===== src/rtl/block_pkg.sv =====
// Shared constants, state encoding and helpers for the block rasteriser.
// Descriptor layout: [0] orientation, [8:1] x origin, [15:9] y origin.
package block_pkg;

  localparam int ORIENT_BIT = 0;
  localparam int X_LSB      = 1;
  localparam int X_MSB      = 8;
  localparam int Y_LSB      = 9;
  localparam int Y_MSB      = 15;

  localparam int SCREEN_W  = 160;
  localparam int SCREEN_H  = 120;
  localparam int BLOCK_LEN = 12;
  localparam int BLOCK_WID = 4;

  localparam logic HORZ = 1'b0;
  localparam logic VERT = 1'b1;

  localparam logic [2:0] BG_COLOUR = 3'b000;
  localparam logic [2:0] COLOUR1   = 3'b100;
  localparam logic [2:0] COLOUR2   = 3'b010;
  localparam logic [2:0] COLOUR3   = 3'b001;
  localparam logic [2:0] COLOUR4   = 3'b110;

  typedef enum logic [1:0] {IDLE, CLEAR, DRAW, DONE} state_t;

  // Lowest enabled block index >= from; bit [2] flags that one exists.
  function automatic logic [2:0] next_enabled(input logic [3:0] en, input logic [2:0] from);
    logic [2:0] r;
    r = 3'b000;
    for (int i = 3; i >= 0; i--) begin
      if (en[i] && (3'(i) >= from)) r = {1'b1, 2'(i)};
    end
    return r;
  endfunction

  function automatic logic [2:0] block_colour(input logic [1:0] idx);
    logic [2:0] c;
    case (idx)
      2'd0:    c = COLOUR1;
      2'd1:    c = COLOUR2;
      2'd2:    c = COLOUR3;
      default: c = COLOUR4;
    endcase
    return c;
  endfunction

endpackage


===== src/rtl/xy_scan_counter.sv =====
// Raster-order 2-D counter (x inner, y outer) with runtime limits.
// clr_i returns to (0,0) and wins over adv_i; last_o marks the final position.
module xy_scan_counter #(
  parameter int XW = 8,
  parameter int YW = 7
) (
  input  logic          clk,
  input  logic          reset,
  input  logic          clr_i,
  input  logic          adv_i,
  input  logic [XW-1:0] width_i,
  input  logic [YW-1:0] height_i,
  output logic [XW-1:0] x_o,
  output logic [YW-1:0] y_o,
  output logic          last_o
);

  logic [XW-1:0] x_q, x_d;
  logic [YW-1:0] y_q, y_d;
  logic          x_end, y_end;

  assign x_end  = (x_q == width_i - XW'(1));
  assign y_end  = (y_q == height_i - YW'(1));
  assign last_o = x_end && y_end;
  assign x_o    = x_q;
  assign y_o    = y_q;

  always_comb begin
    x_d = x_q;
    y_d = y_q;
    if (clr_i) begin
      x_d = '0;
      y_d = '0;
    end else if (adv_i) begin
      if (x_end) begin
        x_d = '0;
        y_d = y_end ? '0 : y_q + YW'(1);
      end else begin
        x_d = x_q + XW'(1);
      end
    end
  end

  always_ff @(posedge clk or posedge reset) begin
    if (reset) begin
      x_q <= '0;
      y_q <= '0;
    end else begin
      x_q <= x_d;
      y_q <= y_d;
    end
  end

endmodule


===== src/rtl/block_drawer.sv =====
// Clears the 160x120 frame buffer then paints each enabled block as a filled
// rectangle, one registered pixel write per clock.
module block_drawer
  import block_pkg::*;
(
  input  logic        clk,
  input  logic        reset,
  input  logic [15:0] block1,
  input  logic [15:0] block2,
  input  logic [15:0] block3,
  input  logic [15:0] block4,
  input  logic [3:0]  block_en,
  input  logic        start,
  output logic [7:0]  vga_x,
  output logic [6:0]  vga_y,
  output logic [2:0]  vga_colour,
  output logic        vga_plot,
  output logic        busy,
  output logic        done
);

  state_t      state_q;
  logic [15:0] snap_q [4];
  logic [3:0]  snap_en_q;
  logic [1:0]  blk_idx_q;

  logic [7:0]  vga_x_q;
  logic [6:0]  vga_y_q;
  logic [2:0]  vga_colour_q;
  logic        vga_plot_q;
  logic        busy_q;
  logic        done_q;

  logic [7:0]  scan_x;
  logic [6:0]  scan_y;
  logic        scan_last;
  logic        scan_clr;
  logic        scan_adv;
  logic [7:0]  width_d;
  logic [6:0]  height_d;

  logic [15:0] cur_blk;
  logic [8:0]  sum_x_d;
  logic [7:0]  sum_y_d;
  logic        in_bounds_d;
  logic [2:0]  nxt_blk_d;

  // The scan counter idles at (0,0) and is re-zeroed whenever a scan finishes,
  // so every CLEAR or DRAW pass starts from its own origin.
  assign scan_clr = ((state_q != CLEAR) && (state_q != DRAW)) || scan_last;
  assign scan_adv = !scan_clr;

  always_comb begin
    cur_blk = snap_q[blk_idx_q];
    if (state_q == CLEAR) begin
      width_d  = 8'(SCREEN_W);
      height_d = 7'(SCREEN_H);
    end else if (cur_blk[ORIENT_BIT] == VERT) begin
      width_d  = 8'(BLOCK_WID);
      height_d = 7'(BLOCK_LEN);
    end else begin
      width_d  = 8'(BLOCK_LEN);
      height_d = 7'(BLOCK_WID);
    end
    sum_x_d     = {1'b0, cur_blk[X_MSB:X_LSB]} + {1'b0, scan_x};
    sum_y_d     = {1'b0, cur_blk[Y_MSB:Y_LSB]} + {1'b0, scan_y};
    in_bounds_d = (sum_x_d < 9'(SCREEN_W)) && (sum_y_d < 8'(SCREEN_H));
    nxt_blk_d   = next_enabled(snap_en_q, (state_q == DRAW) ? ({1'b0, blk_idx_q} + 3'd1) : 3'd0);
  end

  xy_scan_counter #(.XW(8), .YW(7)) u_scan (
    .clk      (clk),
    .reset    (reset),
    .clr_i    (scan_clr),
    .adv_i    (scan_adv),
    .width_i  (width_d),
    .height_i (height_d),
    .x_o      (scan_x),
    .y_o      (scan_y),
    .last_o   (scan_last)
  );

  always_ff @(posedge clk or posedge reset) begin
    if (reset) begin
      state_q      <= IDLE;
      snap_en_q    <= '0;
      blk_idx_q    <= '0;
      vga_x_q      <= '0;
      vga_y_q      <= '0;
      vga_colour_q <= '0;
      vga_plot_q   <= 1'b0;
      busy_q       <= 1'b0;
      done_q       <= 1'b0;
      for (int i = 0; i < 4; i++) snap_q[i] <= '0;
    end else begin
      case (state_q)
        IDLE: begin
          vga_plot_q <= 1'b0;
          done_q     <= 1'b0;
          if (start) begin
            snap_q[0] <= block1;
            snap_q[1] <= block2;
            snap_q[2] <= block3;
            snap_q[3] <= block4;
            snap_en_q <= block_en;
            blk_idx_q <= '0;
            busy_q    <= 1'b1;
            state_q   <= CLEAR;
          end
        end
        CLEAR: begin
          vga_x_q      <= scan_x;
          vga_y_q      <= scan_y;
          vga_colour_q <= BG_COLOUR;
          vga_plot_q   <= 1'b1;
          if (scan_last) begin
            blk_idx_q <= nxt_blk_d[1:0];
            state_q   <= nxt_blk_d[2] ? DRAW : DONE;
          end
        end
        DRAW: begin
          // Off-screen pixels still take their slot, just without a write.
          vga_x_q      <= sum_x_d[7:0];
          vga_y_q      <= sum_y_d[6:0];
          vga_colour_q <= block_colour(blk_idx_q);
          vga_plot_q   <= in_bounds_d;
          if (scan_last) begin
            blk_idx_q <= nxt_blk_d[1:0];
            state_q   <= nxt_blk_d[2] ? DRAW : DONE;
          end
        end
        DONE: begin
          vga_plot_q <= 1'b0;
          done_q     <= 1'b1;
          busy_q     <= 1'b0;
          state_q    <= IDLE;
        end
      endcase
    end
  end

  assign vga_x      = vga_x_q;
  assign vga_y      = vga_y_q;
  assign vga_colour = vga_colour_q;
  assign vga_plot   = vga_plot_q;
  assign busy       = busy_q;
  assign done       = done_q;

endmodule

===== config.mk =====
export PLATFORM = ihp-sg13g2
export DESIGN_NAME = block_drawer
export DESIGN_NICKNAME = d
export VERILOG_FILES = /design/src/rtl/block_pkg.sv /design/src/rtl/xy_scan_counter.sv /design/src/rtl/block_drawer.sv
export SDC_FILE = /design/constraint.sdc
export NUM_CORES = 1
export LEC_CHECK = 0
export BUFFER_PORTS_ARGS = -buffer_cell sg13g2_buf_2
export CAP_MARGIN = 15
export CORE_UTILIZATION = 45
export CTS_CLUSTER_DIAMETER = 40
export DETAILED_ROUTE_END_ITERATION = 10
export GPL_TIMING_DRIVEN = 0
export PLACE_DENSITY = 0.66
export SYNTH_ARGS = -nofsm -noshare
export SYNTH_HDL_FRONTEND = slang
export SYNTH_SLANG_ARGS = --single-unit

===== constraint.sdc =====
create_clock -name clk -period 3.47 [get_ports clk]
set_clock_uncertainty 0.2 [all_clocks]
set_input_delay 0.5205 -clock clk [delete_from_list [all_inputs] [get_ports clk]]
set_output_delay 0.5205 -clock clk [all_outputs]
set_load 0.005 [all_outputs]

* Word-level counts from Yosys, hierarchy flattened
Cells that the tools add are included.
Storage, ports and cells: flip-flop bits (word level) 108, input bits 71, logic and storage cells 93
Operators by class: add/subtract/negate cells 7, bitwise gates (word level) 1, magnitude comparators 7, reductions and logical operators 20, eq/ne operators 11, mux-type cells 32
Operators by type and width (count):
- $bmux 16 s2 | 1
- $mux 16 | 2
- $mux 7 | 4
- $mux 8 | 3
- $pmux 8 s2 | 1
- $mux 3 | 5
- $pmux 7 s2 | 1
- $add 8x8->9 | 1
- $lt 9x8->1 const B | 1
- $pmux 3 s3 | 1
- $add 7x7->8 | 1
- $add 8x1->8 const B | 1
- $eq 8x8->1 | 1
- $lt 8x7->1 const B | 1
- $mux 2 | 4
- $mux 4 | 2
- $reduce_bool 2->1 | 4
- $sub 8x1->8 const B | 1
- $add 7x1->7 const B | 1
- $eq 7x7->1 | 1
- $logic_and 1x1->1 | 7
- $sub 7x1->7 const B | 1
- $eq 2x2->1 const B | 3
- $ge 1x3->1 const A | 2
- 18 further kinds | 28

* Logic depth before layout (Yosys ltp)
Gate-level depths: netlist of the first run.
depth in word-level cells 11, mapped depth 12, depth with buffers taken out 8

* Hierarchy
Synthesis of the first run repeated with hierarchy kept, for this count alone.
Second synthesis, totals: cells, all modules 649, area total of the unflattened synthesis 11546.5 um^2
Modules (own cells, without submodules):
- block_drawer | instances 1, cells each 487, area each 9391.1 um^2, seq. area each 4556.0 um^2
- xy_scan_counter | instances 1, cells each 162, area each 2155.4 um^2, seq. area each 734.8 um^2

* Least setup slack after synthesis of the first run
Ideal clock, no wire load.
path type register to register, start reg blk_idx_q[1], end reg vga_plot_q, in the netlist vga_plot, data required time 3.153 ns, stages on the path, launching flop included 12, arrival time 1.570 ns, clock period less this slack 1.887 ns, slack 1.583 ns, cells stage by stage dfrbpq_1 > buf_16 > buf_16 > mux4_1 > buf_4 > or2_1 > a221oi_1 > nor2b_2 > a221oi_1 > nand2_1 > a221oi_1 > a21o_1
Between the ends: word-level cells in the longest chain between the ends 8, elaborated cells on any way between the ends 10, classes of those cells 2 x add/sub; 2 x order compare; 4 x mux; 1 x bitwise; 1 x reduce/logical
Ends and longest elaborated chain:
- start, declared | RTL line block_drawer.sv:25 | logic [1:0] blk_idx_q;
- start signal, assigned | RTL line block_drawer.sv:117 | blk_idx_q <= nxt_blk_d[1:0];
- start signal, assigned | RTL line block_drawer.sv:128 | blk_idx_q <= nxt_blk_d[1:0];
- $not 2->3 (not written as such) (*) | RTL line block_drawer.sv:54 | cur_blk = snap_q[blk_idx_q];
- $bmux 16 s2 (*) | RTL line block_drawer.sv:54
- $mux 16 (not written as such) (*) (2 in a row) | RTL line block_drawer.sv:54
- $add 8x8->9 / $add 7x7->8 (equally long branches) | RTL line block_drawer.sv:65, block_drawer.sv:66
- $lt 9x8->1 / $lt 8x7->1 (equally long branches) | RTL line block_drawer.sv:67 | in_bounds_d = (sum_x_d < 9'(SCREEN_W)) && (sum_y_d < 8'(SCREEN_H));
- $logic_and 1x1->1 (*) | RTL line block_drawer.sv:67
- $pmux 1 s3 (*) | RTL line block_drawer.sv:96 | case (state_q)
- end signal, assigned | RTL line block_drawer.sv:126 | vga_plot_q <= in_bounds_d;
- end, declared | RTL line block_drawer.sv:30 | logic vga_plot_q;
Every way passes the cells marked *; elsewhere a longest branch is shown, timed or not. The select of a mux whose other input is x is not followed. A chain may end at the register's enable or synchronous reset.

* Worst setup path after layout of the first run
Ends and elaborated chain as after synthesis.

==> results of run 1 <==
==> sequential cells by signal (all words and copies together) (netlist names) <==
register / count
u_scan.y_o: 7
busy: 1
done: 1
snap_q: 64
vga_x: 8
snap_en_q: 4
vga_plot: 1
blk_idx_q: 2
state_q: 2
vga_colour: 3
vga_y: 7
u_scan.x_o: 8
==> kinds of logic (layout without fill, tap and decap cells) <==
group                     after synthesis  after routing
muxes                                  97             97
buffers and inverters                  78            244
DFF                                   108            108
AOI/OAI and AO/OA                     115            115
and+or+nand+nor                       186            186
xor gates and xnor gates               33             33
==> cell usage after synthesis <==
cell	number
dfrbpq_1	108
mux2_1	81
o21ai_1	62
nand2_1	58
buf_1	43
nor2_1	40
xnor2_1	28
a21oi_1	26
inv_1	24
mux4_1	16
and2_1	13
nor3_1	13
nand3_1	11
a21o_1	10
nand2b_1	10
a22oi_1	9
and3_1	8
buf_2	8
a221oi_1	7
nor2b_1	7
nand4_1	6
nor4_1	6
or2_1	5
xor2_1	5
and4_1	3
buf_16	2
nand3b_1	2
or3_1	2
a21oi_2	1
buf_4	1
nor2b_2	1
or4_1	1
==> metal layers <==
| metal | routed length [µm] | vias up |
|---|---|---|
| Metal1 | - | 2602 |
| Metal2 | 12200 | 2351 |
| Metal3 | 11100 | 169 |
| Metal4 | 1010 | 0 |
| Metal5 | 0 | - |
==> power groups by stage <==
| stage | clock (mW) | combinational [mW] | sequential, mW |
|---|---|---|---|
| 3_5_place_dp | 0 | 0.0503 | 1.68 |
| 5_1_grt | 1.11 | 0.0546 | 1.67 |
| 2_1_floorplan | 0 | 0.0115 | 1.69 |
| 3_3_place_gp | 0 | 0.0432 | 1.69 |
| 6_report | 1.05 | 0.0501 | 1.67 |
| 4_1_cts | 1.07 | 0.0504 | 1.67 |
==> worst max path at each step <==
| stage | cells past startpoint | start | endpoint | slack [ns] |
|---|---|---|---|---|
| finish | 13 | blk_idx_q[1] | vga_plot | 0.76 |
| global route | 13 | blk_idx_q[1] | vga_plot | 0.59 |
| detailed placement | 13 | blk_idx_q[1] | vga_plot | 0.76 |
| CTS | 13 | blk_idx_q[1] | vga_plot | 0.72 |
| global placement | 2 | reset | vga_y[1] | -0.04 |
| floorplan | 1 | reset | blk_idx_q[0] | 0.69 |
==> worst register-to-register path, delay by kind of cell (launching register included) <==
kind	cells	stage delay [ns]
buffers and inverters	7	1.20
AO/OA/AOI/OAI	2	0.30
flip-flops	1	0.21
AND/OR/NAND/NOR	3	0.36
multiplexers	1	0.32
==> cell type report <==
cell class	instances	area share, %
buffer	54	3.71
clock buffer	17	5.68
clock inverter	4	0.165
inverter	24	0.990
multi-input combinational	431	40.1
sequential	108	40.1
timing repair buffer	145	9.22
==> results.py, run 1 <==
metrics = {
    "clock_tree": {
        "path_clk_slew_ns": 0.03,
        "clock_latency_ns": 0.30,
        "root_buffer": "buf_8",
        "cts_max_level": 4,
        "tritoncts": "done",
        "numCtsBuffers": 17,
        "cts.path.max_buffers": 2,
        "cts_setup_buffers": 0,
        "cts.sink_count": 108,
        "post_cts_resize_count": 0,
        "ctsHoldBuffers": 0,
    },
    "finish": {
        "regArea_um2": 5290,
        "layout_commonest_cell": "dfrbpq_1",
        "drive_gt1_share_pct": 15.5,
        "post-route-cell-area_um2": 13200,
        "post-route-util_pct": 54.1,
        "fillerInstances": 1321,
        "area_growth_pct": 17.7,
        "mostFrequentLayoutCells": "108 x dfrbpq_1, 99 x buf_2, 97 x buf_1, 81 x mux2_1, 62 x o21ai_1",
        "multi_input_area_um2": 5300,
        "nNetsFinal": 852,
        "layoutNonFillerInstCount": 783,
        "antenna_cells": 0,
    },
    "floorplanning": {
        "die_area_um2": 37200,
        "core-area_um2": 24400,
        "ios": 92,
        "die_y_um": 193,
        "die_w_um": 193,
        "std_cell_rows": 41,
        "n_tap_cell": 0,
        "start_util_pct": 45.9,
    },
    "critical_path": {
        "crit_buf_inv": 7,
        "cpMostUsedCell": "buf_1",
        "path_max_fanout": 8,
        "cpPeakStageDelay_ns": 0.33,
        "r2r_cells": 13,
        "cp-end-kind": "flip-flop",
        "path_class": "reg -> reg",
        "slowest_stage": "buf_1",
        "path_delay_family": "buffers and inverters",
        "critPathRequiredTime_ns": 3.46,
        "crit_arrival_ns": 2.70,
        "worstSetupStartpointType": "flip-flop",
        "path_cells": "buf_16 -> buf_16 -> buf_1 -> buf_2 -> buf_1 -> mux4_1 -> buf_1 -> buf_1 -> nor2_1 -> and4_1 -> nor4_1 -> a221oi_1 -> a21o_1",
        "r2r_slack_ns": 0.76,
        "r2r_end": "vga_plot",
        "rr_startpoint": "blk_idx_q[1]",
    },
    "global_routing": {
        "grt_busiest_layer": "Metal2",
        "grtUsagemetal3_pct": 14.6,
        "grt_util_metal2_pct": 21.9,
        "grt_max_degree": 17,
        "grt.metal4_usage_pct": 0.108,
        "grtUsageTotal_pct": 8.97,
        "grt_overflow": 0,
        "grt_pass1_vias": 5235,
        "antenna_found_initial": 0,
        "grt_pass1_wl_um": 37100,
    },
    "power": {
        "internal-power_mw": 2.39,
        "p_clk_share_pct": 38.0,
        "powerDensity_nw_per_um2": 210,
        "p_comb_share_pct": 1.8,
        "switching_share_pct": 13.9,
        "p_switching_uw": 384,
        "power_mw": 2.77,
        "leakage_nw": 786,
        "ir_worst_vdd_mv": 7.75,
        "pwr-share-seq_pct": 60.2,
    },
    "hold_path": {
        "hold_path_depth": 1,
        "holdPathEnd": "snap_q[20]",
        "worstHoldStart": "snap_q[20]",
        "min_path_type": "reg -> reg",
    },
    "synthesis": {
        "yosysSeqAreaShare_pct": 47.2,
        "synth_cells": 617,
        "synth_comb_area_leader": "multiplexers",
        "synth_fp_nets": 688,
        "synthMuxAreaShare_pct": 18.6,
        "yosys.area_share.simple_pct": 14.3,
        "synth_top_area_share_pct": 47.2,
        "yosys-top-cells-area": "dfrbpq_1 47%, mux2_1 13%, mux4_1 5.4%",
        "synth_xor_area_share_pct": 4.27,
        "syn_area_per_cell_um2": 18.2,
        "synth-compound-area-share_pct": 10.2,
        "ys_ff_latch": 108,
        "yosysTopAreaCell": "dfrbpq_1",
        "synthDistinctLibCells": 32,
        "yosysWarningCount": 1,
        "synth_area_um2": 11200,
    },
    "timing": {
        "setup_violations": 0,
        "holdWs_ns": 0.115,
        "grt_setup_unrepaired": "no",
        "fin_crit_sh_pct": 78.2,
        "min_period_ns": 2.71,
        "slew_violations": 0,
        "worst_pin_slew_ns": 0.406,
        "fmax_mhz": 369,
        "max-slew-margin-rel_pct": 83.8,
        "drv_fanout": 1,
        "hold_viol_final": 0,
        "worst_slack_ns": 0.757,
        "setup_tns_ns": 0,
    },
    "detailed_routing": {
        "ant_nets": 0,
        "routed_wl_um": 24300,
        "wire_per_inst_um": 31.0,
        "num_vias": 5122,
        "drt_iter0_drc": 341,
        "via_per_inst": 6.54,
        "drc_errors": 0,
        "first_pass_iters": 4,
    },
    "status": {
        "status": "finished, violations left",
        "violations": "fanout limit",
    },
    "place": {
        "gp_congestion": 0.562,
        "dp_hpwl_um": 19500,
        "portBuffers": 91,
        "dp_cells": 762,
        "pre_cts_ws_ns": 0.765,
        "dpl-instance-area_um2": 12400,
    },
    "job": {
        "cap_violations": 0,
    },
}
Note: power is estimated with default switching activity, not from simulation.
==> run 2: changes to the inputs <==
Settings changed: PLACE_DENSITY 0.66 to 0.68.
Clock period 3.47 ns to 2.3 ns, I/O delays scaled along.
==> run 2 against run 1 <==
The flow still finishes with violations (fanout limit). Die area is the same. Sequential power grew 51%. Sequential share of layout area shrank 0.70 points. Global-route usage shrank 0.058 points. Power grew 51%. Core utilization grew 0.96 points. First-iteration DRC count shrank 20%. Routed wire length shrank 0.24%. Fmax grew 23%. Clock power grew 50%. Cell area grew 1.8%. Non-clock buffer count grew 11. Largest power group unchanged.
==> results.py, run 2 (same netlist as run 1, synthesis figures left out) <==
metrics = {
    "timing": {
        "slew_violations": 0,
        "max-slew-margin-rel_pct": 87.1,
        "min_period_ns": 2.21,
        "drv_fanout": 1,
        "setup_tns_ns": 0,
        "grt_setup_unrepaired": "yes",
        "fin_crit_sh_pct": 96.0,
        "hold_viol_final": 0,
        "setup_violations": 0,
        "worst_pin_slew_ns": 0.323,
        "fmax_mhz": 453,
    },
    "critical_path": {
        "crit_cells": 12,
        "cpMostUsedCell": "a221oi_1",
        "path_delay_family": "compound AO/OA/AOI/OAI gates",
        "cp-end-kind": "flip-flop",
        "cpPeakStageDelay_ns": 0.26,
        "path_class": "reg -> reg",
        "critPathRequiredTime_ns": 2.28,
        "path_max_fanout": 8,
        "slowest_stage": "a221oi_1",
        "rr_startpoint": "blk_idx_q[1]",
        "path_cells": "buf_16 -> buf_16 -> buf_8 -> mux4_1 -> buf_4 -> or2_1 -> a221oi_1 -> nor2b_2 -> a221oi_1 -> nand2_1 -> a221oi_1 -> a21o_1",
        "r2r_slack_ns": 0.09,
        "worstSetupStartpointType": "flip-flop",
        "r2r_end": "vga_plot",
        "crit_buf_inv": 4,
        "r2r_cells": 12,
        "startpoint": "blk_idx_q[1]",
        "crit_arrival_ns": 2.19,
    },
    "floorplanning": {
        "core-area_um2": 24400,
        "die_area_um2": 37200,
        "std_cell_rows": 41,
        "ios": 92,
        "start_util_pct": 45.9,
        "die_w_um": 193,
        "die_y_um": 193,
        "n_tap_cell": 0,
    },
    "detailed_routing": {
        "ant_nets": 0,
        "routed_wl_um": 24200,
        "num_vias": 5085,
        "drt_iter0_drc": 274,
        "metal4_length_um": 580,
        "first_pass_iters": 5,
        "wl_metal2_um": 12600,
        "wire_per_inst_um": 30.5,
        "drc_errors": 0,
        "via_per_inst": 6.40,
        "metal3_length_um": 11100,
    },
    "clock_tree": {
        "cts.sink_count": 108,
        "numCtsBuffers": 17,
        "cts.path.max_buffers": 2,
        "cts_max_level": 4,
        "path_clk_slew_ns": 0.03,
        "clock_latency_ns": 0.30,
        "root_buffer": "buf_8",
        "tritoncts": "done",
    },
    "finish": {
        "mostFrequentLayoutCells": "108 x dfrbpq_1, 103 x buf_2, 96 x buf_1, 81 x mux2_1, 62 x o21ai_1",
        "drive_gt1_share_pct": 17.4,
        "multi_input_area_um2": 5360,
        "antenna_cells": 0,
        "nNetsFinal": 863,
        "post-route-cell-area_um2": 13400,
        "area_growth_pct": 19.8,
        "regArea_um2": 5290,
        "largest_register_ffs": 64,
        "layoutNonFillerInstCount": 794,
        "fillerInstances": 1290,
        "regMostFlops": "snap_q",
        "layout_commonest_cell": "dfrbpq_1",
    },
    "power": {
        "leakage_nw": 774,
        "ir_worst_vdd_mv": 14.7,
        "powerDensity_nw_per_um2": 311,
    },
    "global_routing": {
        "grtUsagemetal3_pct": 14.6,
        "grt_overflow": 0,
        "grt_max_degree": 17,
        "grt_pass1_wl_um": 37000,
        "grt.metal4_usage_pct": 0.0120,
        "grtUsageTotal_pct": 8.91,
        "antenna_found_initial": 0,
        "grt_pass1_vias": 5254,
        "grt_busiest_layer": "Metal2",
        "grt_util_metal2_pct": 21.6,
    },
    "place": {
        "dpl-instance-area_um2": 12400,
        "dp_cells": 762,
        "dp_hpwl_um": 19100,
        "portBuffers": 91,
        "gp_congestion": 0.546,
    },
    "hold_path": {
        "hold_path_depth": 2,
        "holdPathEnd": "snap_q[42]",
        "worstHoldStart": "block2[10]",
        "min_path_type": "in -> reg",
    },
    "status": {
        "violations": "fanout limit",
        "status": "finished, violations left",
    },
    "job": {
        "cap_violations": 0,
    },
}
==> run 2: changes by cell type in the layout (fill, tap and decap cells not counted), moves of 2 or more <==
cell           change
buf_2              +4
buf_4              +2
buf_8              +2
dlygate4sd3_1      +4
nor3_1             -3
nor3_2             +3
nor4_1             -3
nor4_2             +3
==> run 2: worst max path at each step <==
stage	to
finish	vga_plot
detailed placement	vga_plot
global route	vga_x[7]
floorplan	vga_plot
global placement	vga_plot
CTS	vga_plot
==> run 2: what timing repair did <==
item | CTS | global route
pin swaps | 3 | 4
hold endpoints to repair | 0 | 4
hold buffers | 0 | 4
setup buffers | 2 | 6
resized for setup | 9 | 13
endpoints found under the setup margin | 26 | 30
==> run 2: area by class of cell <==
cell class                      instances  share of cell area [%]
Sequential cell                       108                    39.4
Clock inverter                          4                   0.162
Timing Repair Buffer                  157                    10.4
Clock buffer                           17                    5.58
Inverter                               24                   0.986
Multi-Input combinational cell        431                    39.9
Buffer                                 53                    3.59
==> run 2: per-layer routing <==
| metal | vias up | part of all wire (%) |
|---|---|---|
| Metal5 | - | 0 |
| Metal2 | 2356 | 52 |
| Metal1 | 2610 | - |
| Metal4 | 0 | 2.4 |
| Metal3 | 119 | 46 |
==> run 2: worst register-to-register path: cells and delay by family, from the launching register on <==
kind,cells,stage delay (ns)
AOI/OAI and AO/OA,4,0.74
DFF,1,0.21
and+or+nand+nor,3,0.30
buffers and inverters,4,0.37
muxes,1,0.25
==> run 2: stage by stage <==
stage | total power [mW] | hold slack [ns] | worst slack (ns) | utilization [%]
global placement | 2.61 | 0.0949 | 0.154 | 49.3
finish | 4.18 | 0.0321 | 0.0921 | 55.0
global route | 4.28 | 0.000131 | -0.00602 | 55.0
CTS | 4.20 | 0.00728 | 0.00751 | 54.3
floorplan | 2.56 | 0.0885 | 0.413 | -
detailed placement | 2.62 | 0.100 | -0.393 | 50.9
==> run 2: report_power, final <==
part / internal (mW) / switching [mW] / total, mW
clock: 1.05 / 0.537 / 1.58
sequential: 2.52 / 0 / 2.52
combinational: 0.0384 / 0.0408 / 0.0794
total: 3.60 / 0.578 / 4.18
==> run 3: changes to the inputs <==
Settings changed: PLACE_DENSITY 0.68 to default, PLACE_DENSITY_LB_ADDON from default to 0.25.
==> run 3 against run 2 <==
The run still ends with fanout limit unresolved. Core utilization shrank 0.36 points. Global-route usage grew 0.14 points. Clock-buffer cell count is the same. Combinational power shrank 3.4%. First-iteration DRC count grew 39%. Power grew 0.14%. Cell area shrank 0.66%. Sequential power is essentially flat. Largest cell class unchanged. Hold slack gained 0.0011 ns.
==> results.py, run 3 (same netlist as run 1, synthesis figures left out) <==
metrics = {
    "detailed_routing": {
        "metal4_length_um": 864,
        "drc_errors": 0,
        "wire_per_inst_um": 31.4,
        "num_vias": 5174,
        "metal3_length_um": 11300,
        "ant_nets": 0,
        "drt_iter0_drc": 380,
        "routed_wl_um": 24800,
        "via_per_inst": 6.55,
        "wl_metal2_um": 12700,
        "first_pass_iters": 4,
    },
    "clock_tree": {
        "cts.sink_count": 108,
        "tritoncts": "done",
        "cts_max_level": 4,
        "path_clk_slew_ns": 0.03,
        "cts.path.max_buffers": 2,
        "root_buffer": "buf_8",
        "clock_latency_ns": 0.30,
        "numCtsBuffers": 17,
    },
    "critical_path": {
        "cp-end-kind": "flip-flop",
        "critPathRequiredTime_ns": 2.28,
        "path_class": "reg -> reg",
        "path_delay_family": "buffers and inverters",
        "path_max_fanout": 8,
        "r2r_cells": 13,
        "worstSetupStartpointType": "flip-flop",
        "path_cells": "buf_16 -> buf_16 -> buf_8 -> buf_4 -> buf_4 -> mux4_1 -> buf_1 -> buf_2 -> nor2_1 -> and4_1 -> nor4_1 -> a221oi_1 -> a21o_1",
        "crit_cells": 13,
        "crit_buf_inv": 7,
        "crit_arrival_ns": 2.19,
        "cpPeakStageDelay_ns": 0.27,
        "slowest_stage": "mux4_1",
    },
    "floorplanning": {
        "die_y_um": 193,
        "die_w_um": 193,
        "start_util_pct": 45.9,
        "std_cell_rows": 41,
        "ios": 92,
        "n_tap_cell": 0,
        "die_area_um2": 37200,
        "core-area_um2": 24400,
    },
    "hold_path": {
        "hold_path_depth": 2,
        "min_path_type": "in -> reg",
    },
    "finish": {
        "drive_gt1_share_pct": 17.0,
        "post-route-util_pct": 54.7,
        "regArea_um2": 5290,
        "nNetsFinal": 859,
        "fillerInstances": 1303,
        "regMostFlops": "snap_q",
        "layout_commonest_cell": "dfrbpq_1",
        "antenna_cells": 0,
        "area_growth_pct": 19.0,
        "layoutNonFillerInstCount": 790,
        "largest_register_ffs": 64,
        "multi_input_area_um2": 5320,
        "mostFrequentLayoutCells": "108 x dfrbpq_1, 103 x buf_2, 93 x buf_1, 81 x mux2_1, 62 x o21ai_1",
    },
    "place": {
        "dp_cells": 762,
        "dp_hpwl_um": 19600,
        "gp_congestion": 0.543,
        "portBuffers": 91,
    },
    "power": {
        "internal-power_mw": 3.60,
        "powerDensity_nw_per_um2": 314,
        "leakage_nw": 780,
        "p_clk_share_pct": 38.0,
        "switching_share_pct": 14.0,
        "p_comb_share_pct": 1.8,
        "power_mw": 4.19,
        "p_switching_uw": 586,
        "ir_worst_vdd_mv": 6.29,
        "pwr-share-seq_pct": 60.1,
    },
    "global_routing": {
        "grt_pass1_vias": 5196,
        "grt_max_degree": 17,
        "antenna_found_initial": 0,
        "grtUsageTotal_pct": 9.04,
        "grt_overflow": 0,
        "grt_pass1_wl_um": 37500,
    },
    "timing": {
        "worst_pin_slew_ns": 0.319,
        "hold_viol_final": 0,
        "fmax_mhz": 452,
        "setup_violations": 0,
        "slew_violations": 0,
        "max-slew-margin-rel_pct": 87.3,
        "fin_crit_sh_pct": 96.1,
        "drv_fanout": 1,
        "min_period_ns": 2.21,
    },
    "status": {
        "status": "finished, violations left",
        "violations": "fanout limit",
    },
    "job": {
        "cap_violations": 0,
    },
}
## run 3: changes by cell type in the layout (fill, tap and decap cells not counted)
| cell | delta |
|---|---|
| nor3_2 | -2 |
| nor3_1 | +2 |
| dlygate4sd3_1 | -2 |
| nor2_2 | -1 |
| nor4_1 | +2 |
| nor2_1 | +1 |
| buf_4 | +2 |
| buf_1 | -3 |
| nor4_2 | -2 |
| buf_8 | -1 |
## run 3: repair_timing
item | CTS | global route
setup buffers | 0 | 6
hold buffers | 0 | 2
endpoints found under the hold margin | 0 | 2
endpoints found under the setup margin | 26 | 30
pin swaps | 2 | 4
gates resized for setup | 8 | 10
cloned | 0 | 0
## run 3: worst paths after layout
check | from | endpoint | slack, ns
worst max-delay path | blk_idx_q[1] | vga_plot | 0.09
worst min-delay path | block2[7] | snap_q[39] | 0.03
worst max register to register | blk_idx_q[1] | vga_plot | 0.09
worst min register to register | done | done | 0.11
max in group asynchronous | reset | vga_x[3] | 1.03
min in group asynchronous | reset | vga_x[7] | 0.23
## run 3: area by class of cell
type | count | area share, %
clock buffer | 17 | 5.62
inverter | 24 | 0.993
sequential | 108 | 39.7
buffer | 53 | 3.66
timing repair buffer | 153 | 10.0
multi-input combinational | 431 | 39.9
clock inverter | 4 | 0.163
## run 3: power by group through the flow
stage | logic [mW] | registers, mW | clock network (mW)
detailed placement | 0.0756 | 2.54 | 0
global route | 0.0839 | 2.52 | 1.69
CTS | 0.0759 | 2.52 | 1.61
global placement | 0.0653 | 2.55 | 0
finish | 0.0767 | 2.52 | 1.59
floorplan | 0.0174 | 2.54 | 0
## run 3: per-layer routing
layer	up-vias	share of wire [%]	track usage, %
Metal5	-	0	0
Metal4	0	3.5	0.336
Metal1	2614	-	-
Metal3	152	45	14.7
Metal2	2408	51	21.9
## run 3: metrics by stage
| step | setup TNS (ns) | hold slack [ns] | worst slack [ns] | area (µm²) |
|---|---|---|---|---|
| 5_1_grt | -0.00236 | 0.00101 | -0.00236 | 13300 |
| 3_5_place_dp | -3.48 | 0.100 | -0.418 | 12400 |
| 4_1_cts | 0 | 0.00514 | 0.00260 | 13200 |
| 2_1_floorplan | 0 | 0.0885 | 0.413 | 11200 |
| 3_3_place_gp | 0 | 0.0938 | 0.166 | 12000 |
| 6_report | 0 | 0.0332 | 0.0899 | 13300 |
